--- src/rtl/rr_mux_arb_if.sv ---
// Requester/consumer bundle for rr_mux_arb; the lock vector exists only when RR_ARB_LOCK_EN is defined.
interface rr_mux_arb_if #(
    parameter int N  = 4,
    parameter int DW = 8
);
    logic [N-1:0]    req;
    logic [N*DW-1:0] data;
    logic [N-1:0]    gnt;
    logic            out_valid;
    logic [DW-1:0]   out_data;
    logic            out_ready;
`ifdef RR_ARB_LOCK_EN
    logic [N-1:0]    lock;

    modport slave  (input  req, data, out_ready, lock, output gnt, out_valid, out_data);
    modport master (output req, data, out_ready, lock, input  gnt, out_valid, out_data);
`else
    modport slave  (input  req, data, out_ready, output gnt, out_valid, out_data);
    modport master (output req, data, out_ready, input  gnt, out_valid, out_data);
`endif
endinterface

--- src/rtl/rr_mux_arb.sv ---
// Round-robin arbiter feeding one registered output stage from N requesters (optional lock: RR_ARB_LOCK_EN).
// Latency: req->gnt combinational, grant edge -> out_valid/out_data one cycle.
// Backpressure: output register holds and gnt stays 0 while out_valid & ~out_ready.
module rr_mux_arb #(
    parameter int N  = 4,
    parameter int DW = 8
) (
    input  logic        clk,
    input  logic        rst_n,
    rr_mux_arb_if.slave bus
);
    localparam int PW = (N > 1) ? $clog2(N) : 1;

    logic [PW-1:0] ptr;
    logic [PW-1:0] gidx;
    logic [PW-1:0] next_ptr;
    logic          found;
    logic          load_en;
    logic          grant_en;
    logic [N-1:0]  gnt_oh;
    logic [DW-1:0] sel_data;
    logic [DW-1:0] out_data_q;
    logic          out_valid_q;
    int            idx;

    assign load_en  = ~out_valid_q | bus.out_ready;
    assign grant_en = rst_n & load_en & found;

    // Scan starting at ptr, wrapping modulo N; first requester found wins.
    always_comb begin
        found = 1'b0;
        gidx  = '0;
        idx   = 0;
        for (int i = 0; i < N; i++) begin
            idx = int'(ptr) + i;
            if (idx >= N) idx = idx - N;
            if (!found && bus.req[idx]) begin
                found = 1'b1;
                gidx  = PW'(idx);
            end
        end
    end

    always_comb begin
        gnt_oh   = '0;
        sel_data = '0;
        for (int k = 0; k < N; k++) begin
            if (grant_en && gidx == PW'(k)) begin
                gnt_oh[k] = 1'b1;
                sel_data  = bus.data[k*DW +: DW];
            end
        end
    end

    always_comb begin
        next_ptr = (gidx == PW'(N - 1)) ? '0 : gidx + 1'b1;
`ifdef RR_ARB_LOCK_EN
        // A locked winner keeps top priority for its next burst word.
        if (bus.lock[gidx]) next_ptr = gidx;
`endif
    end

    always_ff @(posedge clk) begin
        if (!rst_n) begin
            ptr         <= '0;
            out_valid_q <= 1'b0;
            out_data_q  <= '0;
        end else if (load_en) begin
            if (found) begin
                out_data_q  <= sel_data;
                out_valid_q <= 1'b1;
                ptr         <= next_ptr;
            end else begin
                out_valid_q <= 1'b0;
            end
        end
    end

    assign bus.gnt       = gnt_oh;
    assign bus.out_valid = out_valid_q;
    assign bus.out_data  = out_data_q;
endmodule

--- src/flat_wrapper.sv ---
// flat-port wrapper written by rule: the top's interface ports become plain ports
module rr_mux_arb_flat 
#(
    parameter int N  = 4,
    parameter int DW = 8
)
  (clk, rst_n, bus_req, bus_data, bus_out_ready, bus_gnt, bus_out_valid, bus_out_data);
  rr_mux_arb_if #(.N(N), .DW(DW)) bus_i ();
  input  logic clk;
  input  logic rst_n;
  input wire logic [$bits(bus_i.req)-1:0] bus_req;
  input wire logic [$bits(bus_i.data)-1:0] bus_data;
  input wire logic [$bits(bus_i.out_ready)-1:0] bus_out_ready;
  output wire logic [$bits(bus_i.gnt)-1:0] bus_gnt;
  output wire logic [$bits(bus_i.out_valid)-1:0] bus_out_valid;
  output wire logic [$bits(bus_i.out_data)-1:0] bus_out_data;
  assign bus_i.req = bus_req;
  assign bus_i.data = bus_data;
  assign bus_i.out_ready = bus_out_ready;
  assign bus_gnt = bus_i.gnt;
  assign bus_out_valid = bus_i.out_valid;
  assign bus_out_data = bus_i.out_data;
  rr_mux_arb #(.N(N), .DW(DW)) u_core (.clk(clk), .rst_n(rst_n), .bus(bus_i));
endmodule
--- config.mk ---
export PLATFORM = asap7
export DESIGN_NAME = rr_mux_arb_flat
export DESIGN_NICKNAME = d
export VERILOG_FILES = /design/src/rtl/rr_mux_arb_if.sv /design/src/rtl/rr_mux_arb.sv /design/src/flat_wrapper.sv
export SDC_FILE = /design/constraint.sdc
export NUM_CORES = 1
export LEC_CHECK = 0
export BUFFER_PORTS_ARGS = -buffer_cell BUFx4_ASAP7_75t_R
export CELL_PAD_IN_SITES_DETAIL_PLACEMENT = 0
export CELL_PAD_IN_SITES_GLOBAL_PLACEMENT = 1
export CORE_ASPECT_RATIO = 1.25
export CORE_MARGIN = 1
export CORE_UTILIZATION = 36
export CORNER = BC
export CTS_BUF_LIST = BUFx4_ASAP7_75t_R BUFx8_ASAP7_75t_R BUFx16f_ASAP7_75t_R
export CTS_CLUSTER_DIAMETER = 10
export DETAILED_ROUTE_END_ITERATION = 10
export GPL_ROUTABILITY_DRIVEN = 1
export GPL_TIMING_DRIVEN = 0
export PLACE_DENSITY = 0.88
export SYNTH_ARGS = -nofsm -noshare
export SYNTH_HDL_FRONTEND = slang
export SYNTH_SLANG_ARGS = --single-unit
--- constraint.sdc ---
# times in ps, capacitances in fF
create_clock -name clk -period 430 [get_ports clk]
set_input_delay 43 -clock clk [delete_from_list [all_inputs] [get_ports clk]]
set_output_delay 43 -clock clk [all_outputs]
set_load 1 [all_outputs]
==> metrics.md <==
| Metric | Value |
|---|---|
| Arrival time at the worst endpoint | `236 ps` |
| First-pass GRT wire length | `552 microns` |
| Critical path class | `flip-flop to output port` |
| Final total power | `0.167 mW` |
| Worst setup margin | `between 150 and 200 ps` |
| Register Area | `3.21 sq um` |
| Fmax achieved | `3580 MHz` |
| Reg-to-reg slack, setup | `217 ps` |
| Crit Reg-Reg Startpoint | `u_core.ptr[1]$_SDFFE_PN0P_` |
| Gr ovfl total | `0` |
| Worst vdd ir | `3.42 mV` |
| Max_slew headroom | `0.721` |
| Yosys top cell area share | `0.248` |
| Worst-margin pin slew | `89.1 ps` |
| H-tree levels | `1` |
| Critical Path Source Type | `flip-flop` |
| Pre-CTS setup slack | `approximately 180 ps` |
| DRT antenna net count | `0` |
| Setup Skew | `1.15 ps` |
| Final Cycle Share | `0.650` |
| First-pass iteration count of the detailed router | `3` |
| Final setup viols | `0` |
| Synthesized net count | `about 150` |
| Post-synth top area cell | `DFFHQNx1` |
| Setup TNS | `0 ps` |
| Crit path max fanout | `10` |
| Number of cells produced by synthesis | `112` |
| Largest net degree at the start of global routing | `11` |
| Clock latency at the later pin of the worst-skew pair | `roughly 36 ps` |
| Layout Area Growth over Synthesis | `53.4%` |
| Fin crit period | `279 ps` |
| Root Buffer | `BUFx4` |
| Worst path required time | `387 ps` |
| Port bufs | `50` |
| Vias per inst | `5.75` |
| Die height | `8.70 microns` |
| Leakage | `12.5 nW` |
| Starting Density | `0.378` |
| Synthesis-stage register bit count | `11` |
| Final layout net count | `206` |
| CTS tree | `built` |
| Die W | `between 7 and 8 microns` |
| Final core occ | `0.579` |
| Post-Syn Area | `12.9 sq um` |
| # IOs | `52` |
| Synth Area per Inst | `0.116 sq um` |
| Avg WL per Cell | `1.63 microns` |
| Diodes inserted | `0` |
| Area of the multi-input gates | `around 8.6 sq um` |
| Core ar. | `34.3 sq um` |
| Fillers | `roughly 220` |
| Final Max Slew Viols | `0` |
| Worst-path clk slew | `12 ps` |
| TritonCTS Buffers | `3` |
| Pwr/cell area | `8420 nW/um^2` |
| Reg2Reg Depth | `6` |
| Routed vias | `1230` |
| Number of global-route vias before repair | `1303` |
| Routed WL | `349 microns` |
| Synth Warn # | `1` |
| Yosys cell types | `21` |
| GRT Overall Usage | `0.0693` |
| Gpl congestion | `about 0.48` |
| Largest cells by area after synthesis | `DFFHQNx1 (25%), OA21x2 (20%), AND2x2 (9.5%), AO221x1 (7.9%), AND3x1 (5.4%)` |
| Share of cells above drive strength 1 | `0.657` |
| Seq/Total Area, Yosys | `0.248` |
| DPL Wire Length | `around 290 microns` |
| Post CTS Setup Buffer Count | `0` |
| Outcome | `finished, final reports clean` |
| Hold EP | `u_core.bus.out_data[4]$_SDFFE_PN0P_` |
| Row Count | `24` |
| Worst hold path depth | `3` |
| Clk sinks | `11` |
| DRT iter0 DRCs | `35` |
| Critical hold path startpoint | `rst_n` |
| Final Hold Slack | `33.1 ps` |
| Die area | `64.1 sq um` |
| Drc violations | `0` |
| Worst min path class | `input port to flip-flop` |
| Max_cap viols | `0` |
| Unrepaired setup endpoints after global routing | `no` |
| Reg-to-reg endpoint | `u_core.bus.out_data[1]$_SDFFE_PN0P_` |
| Post_cts resized | `0` |
| Clock buffer depth | `2` |
| Final Hold Viols | `0` |
| Cts hold-fix bufs | `0` |
| Crit end category | `output port` |
[per-stage QoR]
stage | std cells | cell area [sq um]
6_report | 214 | 19.9
5_1_grt | 214 | 19.9
4_1_cts | 214 | 19.9
3_5_place_dp | 210 | 19.4
3_3_place_gp | 210 | 19.4
2_1_floorplan | 112 | 12.9
[cell usage after synthesis, drive strengths merged]
library cell / instances
AO21: 6
AOI221: 1
XNOR2: 1
AND4: 3
OA21: 25
NAND2: 4
DFFHQN: 11
INV: 13
AOI21: 2
OA211: 5
NOR2: 1
OAI21: 4
AND2: 14
AO221: 7
BUF: 6
AND3: 8
OR4: 1
[cell type report]
class | instances | area share
Timing Repair Buffer | 50 | 0.257
Inverter | 13 | 0.0286
Sequential cell | 11 | 0.162
Clock buffer | 4 | 0.0206
Tap cell | 48 | 0.0705
Buffer | 6 | 0.0301
Multi-Input combinational cell | 82 | 0.432
[layout by cell type (no fill, tap or decap), types with 2 or more instances in the layout]
| cell type | n |
|---|---|
| OAI21x1 | 4 |
| INVx1 | 13 |
| OA211x2 | 5 |
| AND4x2 | 2 |
| AO221x1 | 7 |
| OA21x2 | 25 |
| AO21x1 | 5 |
| DFFHQNx1 | 11 |
| NAND2x1 | 4 |
| AND2x2 | 14 |
| BUFx6f | 2 |
| BUFx2 | 3 |
| BUFx4 | 54 |
| AND3x1 | 8 |
| AOI21x1 | 2 |
[critical path, cell delays in order (launching register included)]
cell      delay, ps
DFFHQNx1         50
AND2x2           23
AO21x2           19
AOI221x1         40
AND3x1           33
AND2x2           17
BUFx4            17
[cells by family (layout without fill, tap and decap cells)]
logic type,count (synthesis),after routing,synth area share
buf+inv,19,73,0.0901
xor+xnor,1,1,0.0124
flops,11,11,0.248
simple gates,31,31,0.217
compound gates,50,50,0.432
[where the power goes]
| group | internal [mW] | leakage (nW) | switching (mW) |
|---|---|---|---|
| registers | 0.0459 | 1.76 | 0.00320 |
| logic | 0.0499 | 10.5 | 0.0323 |
| clock network | 0.0221 | 0.304 | 0.0139 |
[per-layer routing]
layer,GRT usage,share of wire,vias to the layer above,wire length (microns)
M6,0,0,0,0
M2,0.127,0.33,619,115
M7,0,0,-,0
M1,-,-,511,-
M5,0.0401,0.089,0,31
M4,0.0286,0.095,33,33
M3,0.140,0.48,67,169
[how the worst max path moves through the flow]
stage                 end                        from  cells past startpoint
2_1_floorplan  bus_gnt[3]  u_core.ptr[1]$_SDFFE_PN0P_                      5
3_3_place_gp   bus_gnt[3]                  bus_req[0]                      7
3_5_place_dp   bus_gnt[3]                  bus_req[0]                      7
4_1_cts        bus_gnt[3]  u_core.ptr[1]$_SDFFE_PN0P_                      6
5_1_grt        bus_gnt[3]  u_core.ptr[1]$_SDFFE_PN0P_                      6
6_report       bus_gnt[3]  u_core.ptr[1]$_SDFFE_PN0P_                      6
[sequential cells by signal, indices dropped and copies added (netlist names)]
register              cells
u_core.ptr                2
u_core.bus.out_data       8
u_core.bus.out_valid      1
Note: power is estimated with default switching activity, not from simulation.
